--- src/rtl/tank_game_pkg.sv ---
// Shared types and constants for the tank game blocks (bullet control, explosion FSM).
package tank_game_pkg;

    typedef enum logic [1:0] {UP, RIGHT, DOWN, LEFT} dir_t;
    typedef enum logic [1:0] {IDLE, FLYING, HIT, RELEASE} bullet_state_t;

    localparam int SCREEN_W_DFLT = 640;
    localparam int SCREEN_H_DFLT = 480;

    // Last frame index of the explosion animation; the bullet drops its flag after it.
    localparam logic [3:0] EXPLODE_LAST_FRAME = 4'd11;

endpackage

--- src/rtl/aabb_overlap.sv ---
// Strict axis-aligned box overlap test between two squares; touching edges do not overlap.
module aabb_overlap #(
    parameter int A_SIZE = 4,
    parameter int B_SIZE = 32
) (
    input  logic [9:0] a_x,
    input  logic [9:0] a_y,
    input  logic [9:0] b_x,
    input  logic [9:0] b_y,
    output logic       overlap
);

    localparam logic [10:0] AS = 11'(A_SIZE);
    localparam logic [10:0] BS = 11'(B_SIZE);

    // One extra bit so that coordinate + size never wraps.
    logic [10:0] ax, ay, bx, by;
    assign ax = {1'b0, a_x};
    assign ay = {1'b0, a_y};
    assign bx = {1'b0, b_x};
    assign by = {1'b0, b_y};

    assign overlap = (ax + AS > bx) && (ax < bx + BS) &&
                     (ay + AS > by) && (ay < by + BS);

endmodule

--- src/rtl/tank_bullet_ctrl.sv ---
// Single-bullet lifecycle: fire capture, motion, edge kill, hit detection, explosion handshake.
// Optional BULLET_WRAP_EN: wrap at screen edges and expire after MAX_FLIGHT_FRAMES instead.
module tank_bullet_ctrl
    import tank_game_pkg::*;
#(
    parameter int SCREEN_W          = SCREEN_W_DFLT,
    parameter int SCREEN_H          = SCREEN_H_DFLT,
    parameter int BULLET_SIZE       = 4,
    parameter int TANK_SIZE         = 32,
    parameter int BULLET_SPEED      = 4
`ifdef BULLET_WRAP_EN
   ,parameter int MAX_FLIGHT_FRAMES = 255
`endif
) (
    input  logic       frame_clk,
    input  logic       Reset,
    input  logic       fire,
    input  logic [9:0] shooter_x,
    input  logic [9:0] shooter_y,
    input  logic [1:0] shooter_dir,
    input  logic [9:0] tank_x,
    input  logic [9:0] tank_y,
    input  logic [3:0] explode_frame,
    output logic [9:0] bullet_x,
    output logic [9:0] bullet_y,
    output logic       bullet_active,
    output logic       bull_collide_flag,
    output logic [3:0] hit_count
);

    localparam logic [10:0] SPD   = 11'(BULLET_SPEED);
    localparam logic [10:0] X_MAX = 11'(SCREEN_W - BULLET_SIZE);
    localparam logic [10:0] Y_MAX = 11'(SCREEN_H - BULLET_SIZE);

    bullet_state_t state, state_next;
    dir_t          dir_q, dir_next;
    logic [9:0]    x_next, y_next;
    logic [3:0]    hit_next;
    logic          fire_q, fire_pulse, overlap;
    logic [10:0]   x11, y11;

    assign fire_pulse = fire & ~fire_q;
    assign x11 = {1'b0, bullet_x};
    assign y11 = {1'b0, bullet_y};

    aabb_overlap #(.A_SIZE(BULLET_SIZE), .B_SIZE(TANK_SIZE)) u_hit (
        .a_x(bullet_x), .a_y(bullet_y), .b_x(tank_x), .b_y(tank_y), .overlap(overlap)
    );

`ifdef BULLET_WRAP_EN
    localparam logic [10:0] SW = 11'(SCREEN_W);
    localparam logic [10:0] SH = 11'(SCREEN_H);
    logic [7:0] flight_cnt, flight_next;
`else
    logic edge_out;
    always_comb begin
        edge_out = 1'b0;
        case (dir_q)
            UP:    edge_out = y11 < SPD;
            LEFT:  edge_out = x11 < SPD;
            RIGHT: edge_out = x11 + SPD > X_MAX;
            DOWN:  edge_out = y11 + SPD > Y_MAX;
            default: edge_out = 1'b1;
        endcase
    end
`endif

    always_comb begin
        state_next        = state;
        dir_next          = dir_q;
        x_next            = bullet_x;
        y_next            = bullet_y;
        hit_next          = hit_count;
        bullet_active     = 1'b0;
        bull_collide_flag = 1'b0;
`ifdef BULLET_WRAP_EN
        flight_next       = flight_cnt;
`endif
        case (state)
            IDLE: begin
                if (fire_pulse) begin
                    x_next     = shooter_x;
                    y_next     = shooter_y;
                    dir_next   = dir_t'(shooter_dir);
                    state_next = FLYING;
`ifdef BULLET_WRAP_EN
                    flight_next = 8'd0;
`endif
                end
            end
            FLYING: begin
                bullet_active = 1'b1;
`ifdef BULLET_WRAP_EN
                flight_next = flight_cnt + 8'd1;
`endif
                if (overlap) begin
                    state_next = HIT;
                    if (hit_count != 4'd15) hit_next = hit_count + 4'd1;
                end
`ifdef BULLET_WRAP_EN
                else if (flight_next == 8'(MAX_FLIGHT_FRAMES)) begin
                    state_next = IDLE;
                end else begin
                    case (dir_q)
                        UP:    y_next = (y11 < SPD) ? 10'(y11 + SH - SPD) : 10'(y11 - SPD);
                        LEFT:  x_next = (x11 < SPD) ? 10'(x11 + SW - SPD) : 10'(x11 - SPD);
                        RIGHT: x_next = (x11 + SPD >= SW) ? 10'(x11 + SPD - SW) : 10'(x11 + SPD);
                        default: y_next = (y11 + SPD >= SH) ? 10'(y11 + SPD - SH) : 10'(y11 + SPD);
                    endcase
                end
`else
                else if (edge_out) begin
                    state_next = IDLE;
                end else begin
                    case (dir_q)
                        UP:    y_next = 10'(y11 - SPD);
                        LEFT:  x_next = 10'(x11 - SPD);
                        RIGHT: x_next = 10'(x11 + SPD);
                        default: y_next = 10'(y11 + SPD);
                    endcase
                end
`endif
            end
            HIT: begin
                bull_collide_flag = 1'b1;
                if (explode_frame == EXPLODE_LAST_FRAME) state_next = RELEASE;
            end
            // One flag-low cycle so the explosion FSM can leave its last frame.
            RELEASE: state_next = IDLE;
            default: state_next = IDLE;
        endcase
    end

    always_ff @(posedge frame_clk) begin
        if (Reset) begin
            state     <= IDLE;
            dir_q     <= UP;
            bullet_x  <= '0;
            bullet_y  <= '0;
            hit_count <= '0;
            fire_q    <= 1'b0;
`ifdef BULLET_WRAP_EN
            flight_cnt <= '0;
`endif
        end else begin
            state     <= state_next;
            dir_q     <= dir_next;
            bullet_x  <= x_next;
            bullet_y  <= y_next;
            hit_count <= hit_next;
            fire_q    <= fire;
`ifdef BULLET_WRAP_EN
            flight_cnt <= flight_next;
`endif
        end
    end

endmodule

--- config.mk ---
export PLATFORM = asap7
export DESIGN_NAME = tank_bullet_ctrl
export DESIGN_NICKNAME = d
export VERILOG_FILES = /design/src/rtl/tank_game_pkg.sv /design/src/rtl/aabb_overlap.sv /design/src/rtl/tank_bullet_ctrl.sv
export SDC_FILE = /design/constraint.sdc
export NUM_CORES = 1
export LEC_CHECK = 0
export BUFFER_PORTS_ARGS = -buffer_cell BUFx4_ASAP7_75t_R
export CORE_ASPECT_RATIO = 0.6
export CORE_MARGIN = 0.75
export CORE_UTILIZATION = 35
export CORNER = TC
export CTS_BUF_LIST = BUFx16f_ASAP7_75t_R
export DETAILED_ROUTE_END_ITERATION = 16
export PLACE_DENSITY_LB_ADDON = 0.2
export SYNTH_ARGS = -nofsm -noshare
export SYNTH_HDL_FRONTEND = slang
export SYNTH_SLANG_ARGS = --single-unit
--- constraint.sdc ---
# times in ps, capacitances in fF
create_clock -name frame_clk -period 498 [get_ports frame_clk]
set_clock_uncertainty 10 [all_clocks]
set_input_delay 24.9 -clock frame_clk [delete_from_list [all_inputs] [get_ports frame_clk]]
set_output_delay 24.9 -clock frame_clk [all_outputs]
set_load 5 [all_outputs]
--- asap7_excerpts/config.mk ---
# Excerpt of asap7/config.mk
# The design's config.mk overrides what is set with ?=.
export DONT_USE_CELLS          = *x1p*_ASAP7* *xp*_ASAP7*
export DONT_USE_CELLS          += SDF* ICG*
export PLACE_DENSITY ?= 0.60
export MIN_ROUTING_LAYER       ?= M2
export MIN_CLK_ROUTING_LAYER   ?= M4
export MAX_ROUTING_LAYER       ?= M7
--- asap7_excerpts/tech.lef ---
# Excerpt of asap7/lef/asap7_tech_1x_201209.lef
LAYER M1
  TYPE ROUTING ;
  DIRECTION VERTICAL ;
  PITCH 0.036 ;
  WIDTH 0.018 ;
END M1
LAYER M2
  TYPE ROUTING ;
  DIRECTION HORIZONTAL ;
  WIDTH 0.018 ;
  PITCH 0.045 0.036 ;
END M2
LAYER M3
  TYPE ROUTING ;
  DIRECTION VERTICAL ;
  PITCH 0.036 ;
  WIDTH 0.018 ;
END M3
LAYER M4
  TYPE ROUTING ;
  DIRECTION HORIZONTAL ;
  PITCH 0.048 ;
  WIDTH 0.024 ;
END M4
LAYER M5
  TYPE ROUTING ;
  DIRECTION VERTICAL ;
  PITCH 0.048 ;
  WIDTH 0.024 ;
END M5
LAYER M6
  TYPE ROUTING ;
  DIRECTION HORIZONTAL ;
  PITCH 0.064 ;
  WIDTH 0.032 ;
END M6
LAYER M7
  TYPE ROUTING ;
  DIRECTION VERTICAL ;
  PITCH 0.064 ;
  WIDTH 0.032 ;
  TYPE ROUTING ;
  DIRECTION VERTICAL ;
END M7
# Excerpt of asap7/lef/asap7sc7p5t_28_R_1x_220121a.lef
SITE asap7sc7p5t
  CLASS CORE ;
  SIZE 0.054 BY 0.270 ;
END asap7sc7p5t
--- asap7_excerpts/setRC.tcl ---
# Excerpt of asap7/setRC.tcl
# kohm/um and fF/um, for estimates until the routed wires are extracted.
set_layer_rc -layer M2 -resistance 4.62311E-02 -capacitance 1.84542E-01
set_layer_rc -layer M3 -resistance 3.63251E-02 -capacitance 1.53955E-01
set_layer_rc -layer M4 -resistance 2.03083E-02 -capacitance 1.89434E-01
set_layer_rc -layer M5 -resistance 1.93005E-02 -capacitance 1.71593E-01
set_layer_rc -layer M6 -resistance 1.18619E-02 -capacitance 1.76146E-01
set_layer_rc -layer M7 -resistance 1.25311E-02 -capacitance 1.47030E-01
set_wire_rc -signal -resistance 3.23151E-02 -capacitance 1.73323E-01
set_wire_rc -clock -resistance 5.13971E-02 -capacitance 1.44549E-01
--- asap7_excerpts/cells.lib ---
/* Excerpt of the cell library that the flow read, with its values unchanged. Cells: for some kinds
   of gate, the type with the most instances after synthesis of run 1. Some cells of the worst setup
   path after synthesis of run 1 are included. Delay tables are given for some arcs of that path,
   cut to the rows and columns near its slews and loads. Where several tables fit an arc's edges,
   the slowest sets its delay; tables that set no delay on this path are left out. Units and nominal
   conditions, the same in each file, are given once. Everything else is left out. */
/* asap7/lib/NLDM/asap7sc7p5t_AO_RVT_TT_nldm_211120.lib.gz */
library (asap7sc7p5t_AO_RVT_TT_nldm_211120) {
  delay_model : table_lookup;
  capacitive_load_unit (1,ff);
  leakage_power_unit : "1pW";
  time_unit : "1ps";
  voltage_unit : "1V";
  nom_temperature : 25;
  nom_voltage : 0.7;
  operating_conditions (PVT_0P7V_25C) {
    process : 1;
    temperature : 25;
    voltage : 0.7;
  }
  cell (AO21x1_ASAP7_75t_R) {
    area : 0.08748;
    leakage_power () {
      value : 121.333;
    }
    pin (Y) {
      direction : output;
      function : "(A1 * A2) + (B)";
    }
    pin (A1) {
      direction : input;
      capacitance : 0.556025;
    }
    pin (A2) {
      direction : input;
      capacitance : 0.57002;
    }
    pin (B) {
      direction : input;
      capacitance : 0.570737;
    }
  }
}
/* asap7/lib/NLDM/asap7sc7p5t_INVBUF_RVT_TT_nldm_220122.lib.gz */
library (asap7sc7p5t_INVBUF_RVT_TT_nldm_211120) {
  cell (INVx1_ASAP7_75t_R) {
    area : 0.04374;
    leakage_power () {
      value : 51.1588;
    }
    pin (Y) {
      direction : output;
      function : "!A";
    }
    pin (A) {
      direction : input;
      capacitance : 0.619928;
    }
  }
}
/* asap7/lib/NLDM/asap7sc7p5t_OA_RVT_TT_nldm_211120.lib.gz */
library (asap7sc7p5t_OA_RVT_TT_nldm_211120) {
  lu_table_template (delay_template_7x7_x1) {
    variable_1 : input_net_transition;
    variable_2 : total_output_net_capacitance;
  }
  cell (OA211x2_ASAP7_75t_R) {
    area : 0.11664;
    leakage_power () {
      value : 158.446;
    }
    pin (Y) {
      direction : output;
      function : "(A1 * B * C) + (A2 * B * C)";
      timing () {
        related_pin : "B";
        timing_sense : positive_unate;
        timing_type : combinational;
        when : "(A1 * !A2 * C)";
        cell_rise (delay_template_7x7_x1) {
          index_1 ("10, 20");
          index_2 ("1.44, 2.88, 5.76");
          values ( \
            "28.1596, 32.3016, 39.224", \
            "30.5514, 34.6914, 41.607" \
          );
        }
      }
    }
    pin (A1) {
      direction : input;
      capacitance : 0.488092;
    }
    pin (A2) {
      direction : input;
      capacitance : 0.516908;
    }
    pin (B) {
      direction : input;
      capacitance : 0.393812;
    }
    pin (C) {
      direction : input;
      capacitance : 0.404454;
    }
  }
}
/* asap7/lib/NLDM/asap7sc7p5t_SEQ_RVT_TT_nldm_220123.lib */
library (asap7sc7p5t_SEQ_RVT_TT_nldm_220123) {
  lu_table_template (delay_template_7x7) {
    variable_1 : input_net_transition;
    variable_2 : total_output_net_capacitance;
  }
  cell (DFFHQNx1_ASAP7_75t_R) {
    area : 0.2916;
    pin (QN) {
      direction : output;
      function : "IQN";
      timing () {
        related_pin : "CLK";
        timing_sense : non_unate;
        timing_type : rising_edge;
        cell_fall (delay_template_7x7) {
          index_1 ("5, 10");
          index_2 ("0.72, 1.44, 2.88");
          values ( \
            "45.3965, 50.6291, 58.9449", \
            "47.1353, 52.3665, 60.6831" \
          );
        }
      }
    }
    pin (CLK) {
      direction : input;
      capacitance : 0.474736;
    }
    pin (D) {
      direction : input;
      capacitance : 0.558822;
    }
    ff (IQN,IQNN) {
      clocked_on : "CLK";
      next_state : "!D";
    }
  }
}
/* asap7/lib/NLDM/asap7sc7p5t_SIMPLE_RVT_TT_nldm_211120.lib.gz */
library (asap7sc7p5t_SIMPLE_RVT_TT_nldm_211120) {
  lu_table_template (delay_template_7x7_x1) {
    variable_1 : input_net_transition;
    variable_2 : total_output_net_capacitance;
  }
  cell (NAND2x1_ASAP7_75t_R) {
    area : 0.08748;
    leakage_power () {
      value : 91.2355;
    }
    pin (Y) {
      direction : output;
      function : "(!A) + (!B)";
    }
    pin (A) {
      direction : input;
      capacitance : 0.990183;
    }
    pin (B) {
      direction : input;
      capacitance : 0.990331;
    }
  }
  cell (NOR3x2_ASAP7_75t_R) {
    area : 0.2916;
    pin (Y) {
      direction : output;
      function : "(!A * !B * !C)";
      timing () {
        related_pin : "B";
        timing_sense : negative_unate;
        timing_type : combinational;
        cell_fall (delay_template_7x7_x1) {
          index_1 ("20, 40, 80");
          index_2 ("1.44, 2.88");
          values ( \
            "15.594, 18.2347", \
            "20.7118, 24.1255", \
            "27.6613, 32.4881" \
          );
        }
      }
    }
    pin (A) {
      direction : input;
      capacitance : 2.66285;
    }
    pin (B) {
      direction : input;
      capacitance : 2.60414;
    }
    pin (C) {
      direction : input;
      capacitance : 2.40228;
    }
  }
  cell (OR5x2_ASAP7_75t_R) {
    area : 0.13122;
    pin (Y) {
      direction : output;
      function : "(A) + (B) + (C) + (D) + (E)";
      timing () {
        related_pin : "E";
        timing_sense : positive_unate;
        timing_type : combinational;
        cell_fall (delay_template_7x7_x1) {
          index_1 ("10, 20");
          index_2 ("2.88, 5.76, 11.52");
          values ( \
            "62.0342, 70.1754, 83.1022", \
            "63.9458, 72.0557, 85.0087" \
          );
        }
      }
    }
    pin (A) {
      direction : input;
      capacitance : 0.517105;
    }
    pin (B) {
      direction : input;
      capacitance : 0.469478;
    }
    pin (C) {
      direction : input;
      capacitance : 0.467634;
    }
    pin (D) {
      direction : input;
      capacitance : 0.469152;
    }
    pin (E) {
      direction : input;
      capacitance : 0.506193;
    }
  }
}
; ---- After elaboration in Yosys (flattened, before gate mapping)
; Cells that the tools add are included.
[classes]
magnitude_cmp = 8
add_sub_neg = 7
mux = 18
eq_ne = 15
bitwise_logic = 2
n_reduce_logical = 12
[ops]
columns = operator, count
row1 = $pmux W10 S2, 4
row2 = $mux W10, 6
row3 = $add A10 B3 Y11 const B, 2
row4 = $add A10 B6 Y11 const B, 2
row5 = $gt A11 B10 Y1, 2
row6 = $lt A10 B11 Y1, 2
row7 = $lt A10 B3 Y1 const B, 2
row8 = $sub A10 B3 Y10 const B, 2
row9 = $gt A11 B10 Y1 const B, 1
row10 = $gt A11 B9 Y1 const B, 1
row11 = $ne A2 B2 Y1 const B, 5
row12 = $reduce_and A5 Y1, 2
row13 = $eq A2 B2 Y1 const B, 4
row14 = $mux W2, 4
row15 = $pmux W2 S4, 1
row16 = $ne A3 B3 Y1 const B, 2
row17 = $reduce_and A3 Y1, 2
row18 = $add A4 B1 Y4 const B, 1
row19 = $eq A2 B1 Y1 const B, 2
row20 = $eq A4 B4 Y1 const B, 1
row21 = $logic_not A2 Y1, 2
row22 = $ne A4 B4 Y1 const B, 1
row23 = $pmux W1 S4, 1
row24 = $logic_and A1 B1 Y1, 3
row25 = 6 further kinds, 7
[word_totals]
out_inout_bits = 26
in_bits = 49
word_cells = 68
regBits = 29

; ---- Longest topological paths before layout
; Gate-level depths: netlist of run 1.
[depth]
word_depth = 7
ltp_mapped = 13
depth_no_buf = 9

; ---- Hierarchy
; From an unflattened synthesis of run 1, not the netlist that was laid out.
[unflattened]
hier_cells = 449
area_unflattened_um2 = 52.430
[modules_own_cells]
columns = mod, area_per_inst_um2, instances, seq_area_each_um2, cells_per_inst
row1 = tank_bullet_ctrl, 31.930, 1, 8.456, 258
row2 = aabb_overlap, 20.499, 1, 0.000, 191

; ---- Least setup slack after synthesis of run 1
; Ideal clock, no wire load.
[synth_timing]
path_kind = flip-flop to flip-flop
start = register bullet_y[6]
end = register bullet_y[7]
slack_ps = 61.6
n_path_buf = 4
setup_ps = 20.1
arrival_ps = 406.2
stages_incl_launch_ff = 14
period_less_slack_ps = 436.4
required_time_ps = 467.9
cell_sequence = DFFHQNx1 -> BUFx6f -> OR5x2 -> BUFx6f -> INVx3 -> OA222x2 -> AND4x2 -> AND5x2 -> NOR3x2 -> AO21x1 -> BUFx6f -> BUFx12f -> NAND2x1 -> OA211x2
[synth_between]
elab_chain_len = 6
elab_cells_between_ends = 16
classes_between = add/sub (2) / order compare (4) / eq/ne (2) / mux (5) / reduce/logical (3)
[synth_rtl]
columns = item, line
row1 = from (decl), tank_bullet_ctrl.sv:25  ; output logic [9:0] bullet_y,
row2 = from (signal assigned), tank_bullet_ctrl.sv:149  ; bullet_y <= y_next;
row3 = "parallel branches: the longest is 6 deep, another holds $add A10 B3 Y11", --
; Several ways; the timed one is not identified. The select of a mux whose other input is x is not followed.
; A chain may end at the register's enable or synchronous reset.

; ---- Worst setup path after layout of run 1
[layout_timing]
start = register bullet_x[2]
end = register bullet_y[2]
[layout_between]
elab_chain_len = 7
elab_cells_between_ends = 12
classes_between = add/sub (1) / order compare (4) / eq/ne (2) / mux (1) / reduce/logical (4)
[layout_rtl]
columns = item, line
row1 = from (decl), tank_bullet_ctrl.sv:24  ; output logic [9:0] bullet_x,
row2 = from (signal assigned), tank_bullet_ctrl.sv:148  ; bullet_x <= x_next;
row3 = "parallel branches: the longest is 6 deep, another holds $add A10 B3 Y11", --
row4 = $reduce_and A5 Y1 (no source line) *, --
; Mark *: on every way between the ends.

; ---- The excerpt's cells in the synthesized netlist of run 1
[synth_cells_by_type]
columns = lib_cell, count, area_um2
row1 = AO21x1, 46, 4.024
row2 = INVx1, 43, 1.881
row3 = OA211x2, 37, 4.316
row4 = NAND2x1, 34, 2.974
row5 = DFFHQNx1, 29, 8.456
row6 = NOR3x2, 1, 0.292
row7 = OR5x2, 1, 0.131
row8 = types not in the excerpt (35), 267, 30.939
row9 = total, 458, 53.013

; ---- Worst setup path after synthesis of run 1, arc by arc
; Ideal clock, no wire load.
[synth_launch]
path_kind = flip-flop to flip-flop
launch_clock_arrival_ps = 0.0
[synth_arcs]
columns = lib_cell, pins, edges, in_slew_ps, load_fF, arc_delay_ps, out_arrival_ps
row1 = DFFHQNx1, CLK->QN, rise->fall, 0.0, 1.20, 47.2, 47.2
row2 = BUFx6f, A->Y, fall->fall, 22.9, 7.55, 25.5, 72.7
row3 = OR5x2, E->Y, fall->fall, 13.5, 3.94, 65.7, 138.4
row4 = BUFx6f, A->Y, fall->fall, 29.5, 8.50, 28.2, 166.6
row5 = INVx3, A->Y, fall->rise, 14.8, 0.55, 7.0, 173.6
row6 = OA222x2, C1->Y, rise->rise, 6.7, 0.57, 31.7, 205.2
row7 = AND4x2, D->Y, rise->rise, 11.9, 2.24, 39.7, 245.0
row8 = AND5x2, A->Y, rise->rise, 20.5, 3.04, 38.4, 283.3
row9 = NOR3x2, B->Y, rise->fall, 23.5, 2.78, 19.1, 302.4
row10 = AO21x1, A1->Y, fall->fall, 22.5, 1.20, 27.1, 329.6
row11 = BUFx6f, A->Y, fall->fall, 13.1, 7.97, 22.5, 352.1
row12 = BUFx12f, A->Y, fall->fall, 13.8, 6.39, 19.7, 371.8
row13 = NAND2x1, B->Y, fall->rise, 9.0, 0.39, 8.4, 380.2
row14 = OA211x2, B->Y, rise->rise, 11.7, 0.56, 26.0, 406.2
[synth_capture]
arrival_ps = 406.2
required_time_ps = 467.9
slack_ps = 61.6

==> results of run 1 <==
stage by stage:
step,total power [uW],instances,instance area (um^2),worst slack (ps),util [%]
after floorplan,295.9,458,53.01,61.64,-
after global placement,326.6,576,59.97,56.51,39.97
after detailed placement,327.3,576,59.97,51.98,39.97
after CTS,429.8,584,61.78,50.08,41.18
after global routing,443.6,584,61.78,34.09,41.18
final,429.2,584,61.78,48.86,41.18
layer usage:
| metal | up-vias | GRT usage, % |
|---|---|---|
| M7 | - | 0 |
| M6 | 0 | 0 |
| M5 | 0 | 0.9338 |
| M4 | 50 | 2.103 |
| M3 | 241 | 12.91 |
| M2 | 2411 | 23.22 |
| M1 | 1736 | - |
worst paths after layout:
path                             start                   endpoint  slack, ps  cells after the start
min                               fire          fire_q$_SDFF_PP0_          6                      2
max           bullet_x[2]$_SDFFE_PP0P_   bullet_y[2]$_SDFFE_PP0P_         49                     10
min reg2reg  hit_count[3]$_SDFFE_PP0P_  hit_count[3]$_SDFFE_PP0P_         51                      1
max reg2reg   bullet_x[2]$_SDFFE_PP0P_   bullet_y[2]$_SDFFE_PP0P_         49                     10
power by group through the flow:
stage	Sequential [uW]	Clock [uW]	Combinational, uW
2_1_floorplan	88.6	0	207
3_3_place_gp	96.2	0	230
3_5_place_dp	96.3	0	231
4_1_cts	94.9	103	232
5_1_grt	96.0	105	242
6_report	95.0	103	231
registers in the layout, summed over array words and instances (netlist names):
name and count:
bullet_x 10, bullet_y 10, dir_q 2, fire_q 1, hit_count 4, state 2
kinds of logic after synthesis:
group	Yosys count	share of synthesized area, %
adders and majority gates	6	1.485
buffers and inverters	88	11.74
DFF	29	15.95
and+or+nand+nor	139	25.28
AOI/OAI and AO/OA	155	33.14
xor gates and xnor gates	41	12.40
synth_stat cells:
| cell type | instances | area share (%) |
|---|---|---|
| OAI21x1_ASAP7_75t_R | 16 | 3.5 |
| NOR3x1_ASAP7_75t_R | 4 | 1.2 |
| AO32x1_ASAP7_75t_R | 5 | 1.1 |
| AOI211x1_ASAP7_75t_R | 4 | 1.3 |
| NOR2x1_ASAP7_75t_R | 14 | 2.3 |
| NOR3x2_ASAP7_75t_R | 1 | 0.55 |
| BUFx3_ASAP7_75t_R | 2 | 0.33 |
| XOR2x2_ASAP7_75t_R | 11 | 3.3 |
| NAND2x1_ASAP7_75t_R | 34 | 5.6 |
| AND4x1_ASAP7_75t_R | 9 | 1.7 |
| OR5x2_ASAP7_75t_R | 1 | 0.25 |
| BUFx6f_ASAP7_75t_R | 9 | 2.5 |
| AO22x1_ASAP7_75t_R | 1 | 0.25 |
| AND4x2_ASAP7_75t_R | 1 | 0.22 |
| OA211x2_ASAP7_75t_R | 37 | 8.1 |
| AOI22x1_ASAP7_75t_R | 3 | 0.83 |
| AOI21x1_ASAP7_75t_R | 7 | 1.5 |
| AND5x1_ASAP7_75t_R | 4 | 0.88 |
| OR3x1_ASAP7_75t_R | 13 | 2.1 |
| DFFHQNx1_ASAP7_75t_R | 29 | 16 |
| OR4x1_ASAP7_75t_R | 8 | 1.5 |
| INVx1_ASAP7_75t_R | 43 | 3.5 |
| AO222x2_ASAP7_75t_R | 1 | 0.33 |
| AND3x1_ASAP7_75t_R | 13 | 2.1 |
| OA22x2_ASAP7_75t_R | 2 | 0.55 |
| BUFx12f_ASAP7_75t_R | 2 | 0.99 |
| MAJx2_ASAP7_75t_R | 6 | 1.5 |
| AND2x2_ASAP7_75t_R | 26 | 4.3 |
| OR5x1_ASAP7_75t_R | 1 | 0.22 |
| OA222x2_ASAP7_75t_R | 4 | 1.3 |
| AO221x1_ASAP7_75t_R | 6 | 1.7 |
| BUFx2_ASAP7_75t_R | 31 | 4.3 |
| XNOR2x2_ASAP7_75t_R | 30 | 9.1 |
| OA21x2_ASAP7_75t_R | 18 | 3.5 |
| AND5x2_ASAP7_75t_R | 1 | 0.55 |
| NAND3x1_ASAP7_75t_R | 1 | 0.30 |
| AO21x1_ASAP7_75t_R | 46 | 7.6 |
| OAI22x1_ASAP7_75t_R | 3 | 0.83 |
| OR2x2_ASAP7_75t_R | 8 | 1.3 |
| AO211x2_ASAP7_75t_R | 1 | 0.44 |
| INVx3_ASAP7_75t_R | 1 | 0.14 |
| AO33x2_ASAP7_75t_R | 1 | 0.28 |
worst max-delay path, cell delays in order, from the launching register on:
cell and delay [ps]:
DFFHQNx1_ASAP7_75t_R 82, OR5x1_ASAP7_75t_R 74, OR2x2_ASAP7_75t_R 38, OAI21x1_ASAP7_75t_R 14
AND4x1_ASAP7_75t_R 39, AO221x1_ASAP7_75t_R 40, NOR3x2_ASAP7_75t_R 21, AO21x1_ASAP7_75t_R 25
BUFx3_ASAP7_75t_R 32, AO21x1_ASAP7_75t_R 28, OA211x2_ASAP7_75t_R 31
timing repair:
action	CTS	global route
setup endpoints to repair	0	0
gates resized for setup	0	0
hold buffers	1	0
hold endpoints to repair	2	0
cell type report:
type                       instances  share of cell area (%)
multi-input combinational        341                   62.05
timing repair buffer              93                   14.99
sequential                        29                   13.69
tap                               70                   3.304
inverter                          44                   3.163
clock buffer                       5                   2.596
clock inverter                     2                  0.2124
==> flow_summary.toml, run 1 <==
[outcome]
status = "complete, no violations"

[layout]
n_antenna_cell = 0
finalNetCount = 563
seq_area_um2 = 8.456
fillerInstances = 776
multiInputGateArea_um2 = 38.33
syn_to_final_growth_pct = 16.53
commonest_non_fill_non_tap_cell_in_the_layout = "BUFx4_ASAP7_75t_R"
final_layout_size_suffix_gt1_share_pct = 48.64
layout.cells.most_common_list = "BUFx4_ASAP7_75t_R, AO21x1_ASAP7_75t_R, INVx1_ASAP7_75t_R, OA211x2_ASAP7_75t_R, NAND2x1_ASAP7_75t_R"

[yosys]
synth.yosys.seq_area_share_pct = 15.95
syn-num-nets = 507
synth_area_um2 = 53.01
synthesis.instances = 458
cell_variety_after_synth = 42
ys_ff_latch = 29
ys_warn_count = 1
synth.avg_cell_area_um2 = 0.1157

[clock_tree]
cts_inserted_buffers = 5
cts_max_level = 2
cts_max_path_buffers = 2
cts_tree = "done"
clock_tree.root_cell = "BUFx16f_ASAP7_75t_R"
clock-sinks = 29
path_clk_slew_ps = 10
clk-insertion-delay-late_ps = 40
number_of_buffers_inserted_by_post_cts_setup_repair = 0

[pwr]
comb_power_share_pct = 53.9
power_switching_share_pct = 35.41
clock_power_share_pct = 23.9
irDropWorstVdd_mv = 2.152
p_sw_uw = 151.9
seq_power_share_pct = 22.1
power.internal_uw = 277.2
cellLeakagePower_uw = 0.05431
power_per_cell_area_nw_per_um2 = 6947

[global_route]
global_route_wire_length_before_repair_um = 1991
grt_pass1_vias = 3941
grt_util_all_layers_pct = 8.023
globalRouteOverflowTotal = 0
pin_count_of_the_biggest_net_entering_global_routing = 27

[die]
die_w_um = 17.39
die_area_um2 = 191.8
core_area_um2 = 150.0
initial_utilization_pct = 35.34
top_level_ports = 75
die_height_um = 11.03
row_count = 35

[sta]
report.final.slew_viol_count = 0
finalHoldViolations = 0
totalNegativeSetupSlack_ps = 0
slew_at_the_pin_with_the_worst_max_slew_slack_ps = 148.1
grt_setup_unrepaired = "no"
hold-worst-slack_ps = 5.654
setup_viol_count_final = 0
post-route-period-util_pct = 90.19
fmaxAchievable_ghz = 2.226
worst_relative_slew_slack_pct = 53.71
tmin_final_ps = 449.1

[route]
drt_wl_total_um = 1271
drt_drc_violations_left = 0
final_ant_viol_nets = 0
vias_per_std_cell = 7.599
routed.top_layer = "M5"
routedWlPerCell_um = 2.176
firstDrtPassIters = 3
drt_iter0_drc = 169
wirelength_m2_um = 644
m4_routed_wirelength_um = 95
m3WireLength_um = 507
dr_total_vias = 4438

[worst_setup_path]
crit_required_ps = 521
crit_fanout = 16
critPathArrivalTime_ps = 472
worstSetupStartpointType = "flip-flop"
worstSetupEndpointType = "flip-flop"
worstSetupPathType = "flip-flop to flip-flop"

[job]
timing.max_cap.violations = 0

[place]
post-dp-hpwl_um = 1020
place.port_buffers = 74
place.gp.congestion = 0.5470

[min_path]
min_path_type = "input pin to flip-flop"
Note: power is estimated with default switching activity, not from simulation.
==> run 2: changes to the inputs <==
--- a/config.mk
+++ b/config.mk
@@ -6,13 +6,13 @@
 export NUM_CORES = 1
 export LEC_CHECK = 0
 export BUFFER_PORTS_ARGS = -buffer_cell BUFx4_ASAP7_75t_R
-export CORE_ASPECT_RATIO = 0.6
 export CORE_MARGIN = 0.75
 export CORE_UTILIZATION = 35
 export CORNER = TC
 export CTS_BUF_LIST = BUFx16f_ASAP7_75t_R
 export DETAILED_ROUTE_END_ITERATION = 16
-export PLACE_DENSITY_LB_ADDON = 0.2
+export GPL_ROUTABILITY_DRIVEN = 0
+export PLACE_DENSITY_LB_ADDON = 0.12
 export SYNTH_ARGS = -nofsm -noshare
 export SYNTH_HDL_FRONTEND = slang
 export SYNTH_SLANG_ARGS = --single-unit
==> run 2 against run 1 <==
Final cell count grew 3.4%. First-iteration DRC count is 47% lower. Count of clock-buffer cells in the layout stayed put. Global-route usage decreased by 0.37 points. Highest routed layer unchanged.
==> flow_summary.toml, run 2 (same netlist as run 1, synthesis figures left out) <==
[die]
core_area_um2 = 148.9
top_level_ports = 75
die_height_um = 13.81
die_w_um = 13.81
row_count = 45
initial_utilization_pct = 35.59
die_area_um2 = 190.6

[pwr]
clock_power_share_pct = 23.9
power_per_cell_area_nw_per_um2 = 6854
comb_power_share_pct = 53.7
seq_power_share_pct = 22.4
power_switching_share_pct = 35.20
cellLeakagePower_uw = 0.05402
power.internal_uw = 276.4
p_sw_uw = 150.2
irDropWorstVdd_mv = 1.959
post-layout-total-power_uw = 426.6

[layout]
layout.cells.non_filler = 604
fillerInstances = 791
commonest_non_fill_non_tap_cell_in_the_layout = "BUFx4_ASAP7_75t_R"
utilization_pct = 41.79
syn_to_final_growth_pct = 17.41
layout_top_registers = "bullet_x: 10 flops, bullet_y: 10 flops, hit_count: 4 flops"
finalNetCount = 562
final_layout_size_suffix_gt1_share_pct = 48.44
seq_area_um2 = 8.456
multiInputGateArea_um2 = 38.33
layout.cells.most_common_list = "BUFx4_ASAP7_75t_R, AO21x1_ASAP7_75t_R, INVx1_ASAP7_75t_R, OA211x2_ASAP7_75t_R, NAND2x1_ASAP7_75t_R"
n_antenna_cell = 0

[global_route]
busiest_layer = "M2"
m3_track_utilization_from_global_routing_pct = 14.10
pin_count_of_the_biggest_net_entering_global_routing = 27
grt_pass1_vias = 3994
fraction_of_m4_tracks_used_by_global_routing_pct = 2.339
m2_usage_pct = 19.31
globalRouteOverflowTotal = 0
grt_util_all_layers_pct = 7.648
global_route_wire_length_before_repair_um = 1936

[job]
timing.max_cap.violations = 0

[worst_setup_path]
critical_path.top_delay_family = "simple AND/OR/NAND/NOR gates"
crit_path_frequent_cell = "AO21x1_ASAP7_75t_R"
crit_required_ps = 522
critPathBufInv = 1
crit_slowest_cell = "OR5x2_ASAP7_75t_R"
worstSetupPathType = "flip-flop to flip-flop"
worstSetupStartpointType = "flip-flop"
crit_fanout = 16
worst_path_largest_cell_delay_ps = 91
worstSetupEndpointType = "flip-flop"
critPathArrivalTime_ps = 477
critical_path.cell_chain = "OR5x2, OA21x2, OAI21x1, AND4x2, AND5x2, NOR3x2, AO21x1, BUFx3, AO21x1, OA211x2"

[clock_tree]
clock_tree.root_cell = "BUFx16f_ASAP7_75t_R"
post_cts_hold_buffer_count = 1
path_clk_slew_ps = 9
cts_tree = "done"
clock-sinks = 29
post_cts_resize_count = 0
cts_max_level = 2
cts_max_path_buffers = 2
clk-insertion-delay-late_ps = 40
number_of_buffers_inserted_by_post_cts_setup_repair = 0
cts_inserted_buffers = 5

[sta]
grt_setup_unrepaired = "no"
report.final.slew_viol_count = 0
worst_relative_slew_slack_pct = 51.85
tmin_final_ps = 452.7
slew_at_the_pin_with_the_worst_max_slew_slack_ps = 154.1
post-route-period-util_pct = 90.90
finalHoldViolations = 0
totalNegativeSetupSlack_ps = 0
fmaxAchievable_ghz = 2.209
setup_viol_count_final = 0

[place]
place.port_buffers = 74
dp_cells = 595
post-dp-hpwl_um = 947.4

[route]
dr_total_vias = 4314
drt_iter0_drc = 90
firstDrtPassIters = 4
routedWlPerCell_um = 1.995
vias_per_std_cell = 7.142
drt_wl_total_um = 1205
drt_drc_violations_left = 0
final_ant_viol_nets = 0

[min_path]
min_path_type = "input pin to flip-flop"

[outcome]
status = "complete, no violations"
## run 2: changes by cell type in the layout (fill, tap and decap cells not counted)
cell / before / now
INVx3_ASAP7_75t_R: 2 / 1
BUFx6f_ASAP7_75t_R: 1 / 0
INVx2_ASAP7_75t_R: 1 / 2
INVx1_ASAP7_75t_R: 43 / 44
## run 2: layer usage
metal / vias to the layer above / share of wire [%] / wire length [um]
M5: 0 / 2.2 / 27
M4: 43 / 6.0 / 72
M1: 1735 / - / -
M6: 0 / 0 / 0
M2: 2364 / 46 / 557
M3: 172 / 45 / 547
M7: - / 0 / 0
## run 2: path summary, 6_finish.rpt
check,from,to,slack [ps],cells past startpoint
max,bullet_y[5]$_SDFFE_PP0P_,bullet_y[2]$_SDFFE_PP0P_,45,10
min reg2reg,hit_count[3]$_SDFFE_PP0P_,hit_count[3]$_SDFFE_PP0P_,51,1
min,fire,fire_q$_SDFF_PP0_,5,2
max reg2reg,bullet_y[5]$_SDFFE_PP0P_,bullet_y[2]$_SDFFE_PP0P_,45,10
## run 2: layout make-up
cell class | instances | area share (%)
Clock inverter | 3 | 0.2577
Multi-Input combinational cell | 341 | 61.58
Sequential cell | 29 | 13.59
Clock buffer | 5 | 2.577
Timing Repair Buffer | 92 | 14.64
Tap cell | 90 | 4.216
Inverter | 44 | 3.139
## run 2: per-stage QoR
step	cell area [um^2]	hold slack, ps	setup slack (ps)
floorplan	53.01	9.609	61.64
global placement	60.40	36.29	55.71
detailed placement	60.40	36.29	50.64
CTS	62.24	4.164	49.11
global route	62.24	4.685	33.08
finish	62.24	5.094	45.31
## run 2: power by group through the flow
stage | Clock [uW] | Combinational (uW) | Sequential, uW
final | 102 | 229 | 95.5
after global routing | 106 | 239 | 96.5
after CTS | 103 | 230 | 95.6
after detailed placement | 0 | 229 | 96.9
after global placement | 0 | 229 | 97.0
after floorplan | 0 | 207 | 88.6
==> run 3: changes to the inputs <==
==> constraint.sdc (replaced) <==
# times in ps, capacitances in fF
create_clock -name frame_clk -period 498 [get_ports frame_clk]
set_clock_uncertainty 10 [all_clocks]
set_input_delay 99.6 -clock frame_clk [delete_from_list [all_inputs] [get_ports frame_clk]]
set_output_delay 99.6 -clock frame_clk [all_outputs]
set_load 5 [all_outputs]
==> run 3 against run 2 <==
Critical path depth unchanged. Critical path type unchanged. Highest routed layer unchanged. Global-route usage grew 0.057 points. Register-to-register slack is essentially flat. Core utilization increased by 0.24 points. Power is 3.9% higher.
==> flow_summary.toml, run 3 (same netlist as run 1, synthesis figures left out) <==
[die]
top_level_ports = 75
die_w_um = 13.81
die_area_um2 = 190.6
initial_utilization_pct = 35.59
core_area_um2 = 148.9
die_height_um = 13.81
row_count = 45

[sta]
tmin_final_ps = 453.4
setup_viol_count_final = 0
worst_relative_slew_slack_pct = 52.36
slew_at_the_pin_with_the_worst_max_slew_slack_ps = 152.5
report.final.slew_viol_count = 0
finalHoldViolations = 0
totalNegativeSetupSlack_ps = 0
fmaxAchievable_ghz = 2.206
grt_setup_unrepaired = "no"
post-route-period-util_pct = 91.05

[global_route]
global_route_wire_length_before_repair_um = 1961
grt_pass1_vias = 4095
pin_count_of_the_biggest_net_entering_global_routing = 27
grt_util_all_layers_pct = 7.705
globalRouteOverflowTotal = 0

[min_path]
worst_hold_path.endpoint = "hit_count[3]$_SDFFE_PP0P_"
min_path_type = "flip-flop to flip-flop"
holdCritStartpoint = "hit_count[3]$_SDFFE_PP0P_"
hold-path-cell-count = 1

[clock_tree]
clock_tree.root_cell = "BUFx16f_ASAP7_75t_R"
post_cts_resize_count = 0
post_cts_hold_buffer_count = 0
cts_max_path_buffers = 2
clock-sinks = 29
path_clk_slew_ps = 10
number_of_buffers_inserted_by_post_cts_setup_repair = 0
cts_tree = "done"
clk-insertion-delay-late_ps = 40
cts_inserted_buffers = 5
cts_max_level = 2

[route]
wirelength_m2_um = 547
drt_drc_violations_left = 0
dr_total_vias = 4299
routedWlPerCell_um = 1.980
vias_per_std_cell = 7.118
m3WireLength_um = 544
drt_wl_total_um = 1196
final_ant_viol_nets = 0
firstDrtPassIters = 4
drt_iter0_drc = 119
m4_routed_wirelength_um = 79

[worst_setup_path]
crit_required_ps = 521
crit_fanout = 16
worstSetupStartpointType = "flip-flop"
worstRegToRegCells = 10
crit-reg2reg-launch = "bullet_y[2]$_SDFFE_PP0P_"
worstSetupEndpointType = "flip-flop"
critPathArrivalTime_ps = 477
worstReg2RegEnd = "bullet_x[2]$_SDFFE_PP0P_"
worstSetupPathType = "flip-flop to flip-flop"
worst-r2r-setup-slack_ps = 45

[pwr]
power_per_cell_area_nw_per_um2 = 7082
cellLeakagePower_uw = 0.05475
post-layout-total-power_uw = 443.4
irDropWorstVdd_mv = 2.170

[place]
post-dp-hpwl_um = 951.4
place.port_buffers = 74

[layout]
syn_to_final_growth_pct = 18.10
fillerInstances = 808
finalNetCount = 562
layout.cells.most_common_list = "BUFx4_ASAP7_75t_R, AO21x1_ASAP7_75t_R, INVx1_ASAP7_75t_R, OA211x2_ASAP7_75t_R, NAND2x1_ASAP7_75t_R"
final_layout_size_suffix_gt1_share_pct = 48.64
layout_top_registers = "bullet_x: 10 flops, bullet_y: 10 flops, hit_count: 4 flops"
commonest_non_fill_non_tap_cell_in_the_layout = "BUFx4_ASAP7_75t_R"
n_antenna_cell = 0

[job]
timing.max_cap.violations = 0

[outcome]
status = "complete, no violations"
-- run 3: where the power goes --
part,internal [uW],switching [uW]
clock network,84.0,34.2
registers,82.0,12.2
logic,125,106
-- run 3: critical path, stage by stage (launching register included) --
cell and delay (ps):
DFFHQNx1_ASAP7_75t_R 68, OR5x2_ASAP7_75t_R 85, OA21x2_ASAP7_75t_R 39, OAI21x1_ASAP7_75t_R 12, AND4x2_ASAP7_75t_R 43, AND5x2_ASAP7_75t_R 42, NOR3x2_ASAP7_75t_R 22, AO21x1_ASAP7_75t_R 26
BUFx3_ASAP7_75t_R 32, AO21x1_ASAP7_75t_R 28, OA211x2_ASAP7_75t_R 31
-- run 3: metal layers --
layer	part of all wire, %	global-route usage [%]	vias up
M7	0	0	-
M1	-	-	1735
M2	46	19.71	2297
M3	45	14.47	222
M5	2.0	1.213	0
M6	0	0	0
M4	6.6	1.946	45
-- run 3: metrics by stage --
stage | utilization [%] | cell area (um^2) | instances | hold slack, ps | setup WS [ps]
after floorplan | - | 53.01 | 458 | 46.63 | 61.64
after global placement | 40.66 | 60.55 | 596 | 50.57 | 44.99
after detailed placement | 40.66 | 60.55 | 596 | 51.88 | 40.79
after CTS | 42.04 | 62.61 | 604 | 51.88 | 45.32
after global routing | 42.04 | 62.61 | 604 | 55.99 | 32.07
final | 42.04 | 62.61 | 604 | 51.19 | 44.59
-- run 3: area by class of cell --
type / instances / area, um^2 / area share [%]
multi-input cells: 341 / 38.33 / 61.22
repair buffers: 92 / 9.185 / 14.67
flip-flops and latches: 29 / 8.456 / 13.51
well taps: 90 / 2.624 / 4.192
inverters: 44 / 1.954 / 3.121
clock buffers: 6 / 1.925 / 3.074
clock inverters: 2 / 0.1312 / 0.2096
-- run 3: worst max path at each step --
stage | start | endpoint | slack [ps] | cells past startpoint
after detailed placement | tank_x[6] | bullet_y[2]$_SDFFE_PP0P_ | 41 | 11
after CTS | bullet_y[2]$_SDFFE_PP0P_ | bullet_x[2]$_SDFFE_PP0P_ | 45 | 10
after global routing | bullet_y[2]$_SDFFE_PP0P_ | bullet_x[2]$_SDFFE_PP0P_ | 32 | 10
after floorplan | bullet_y[6]$_SDFFE_PP0P_ | bullet_y[7]$_SDFFE_PP0P_ | 62 | 13
final | bullet_y[2]$_SDFFE_PP0P_ | bullet_x[2]$_SDFFE_PP0P_ | 45 | 10
after global placement | tank_x[6] | bullet_y[2]$_SDFFE_PP0P_ | 45 | 11
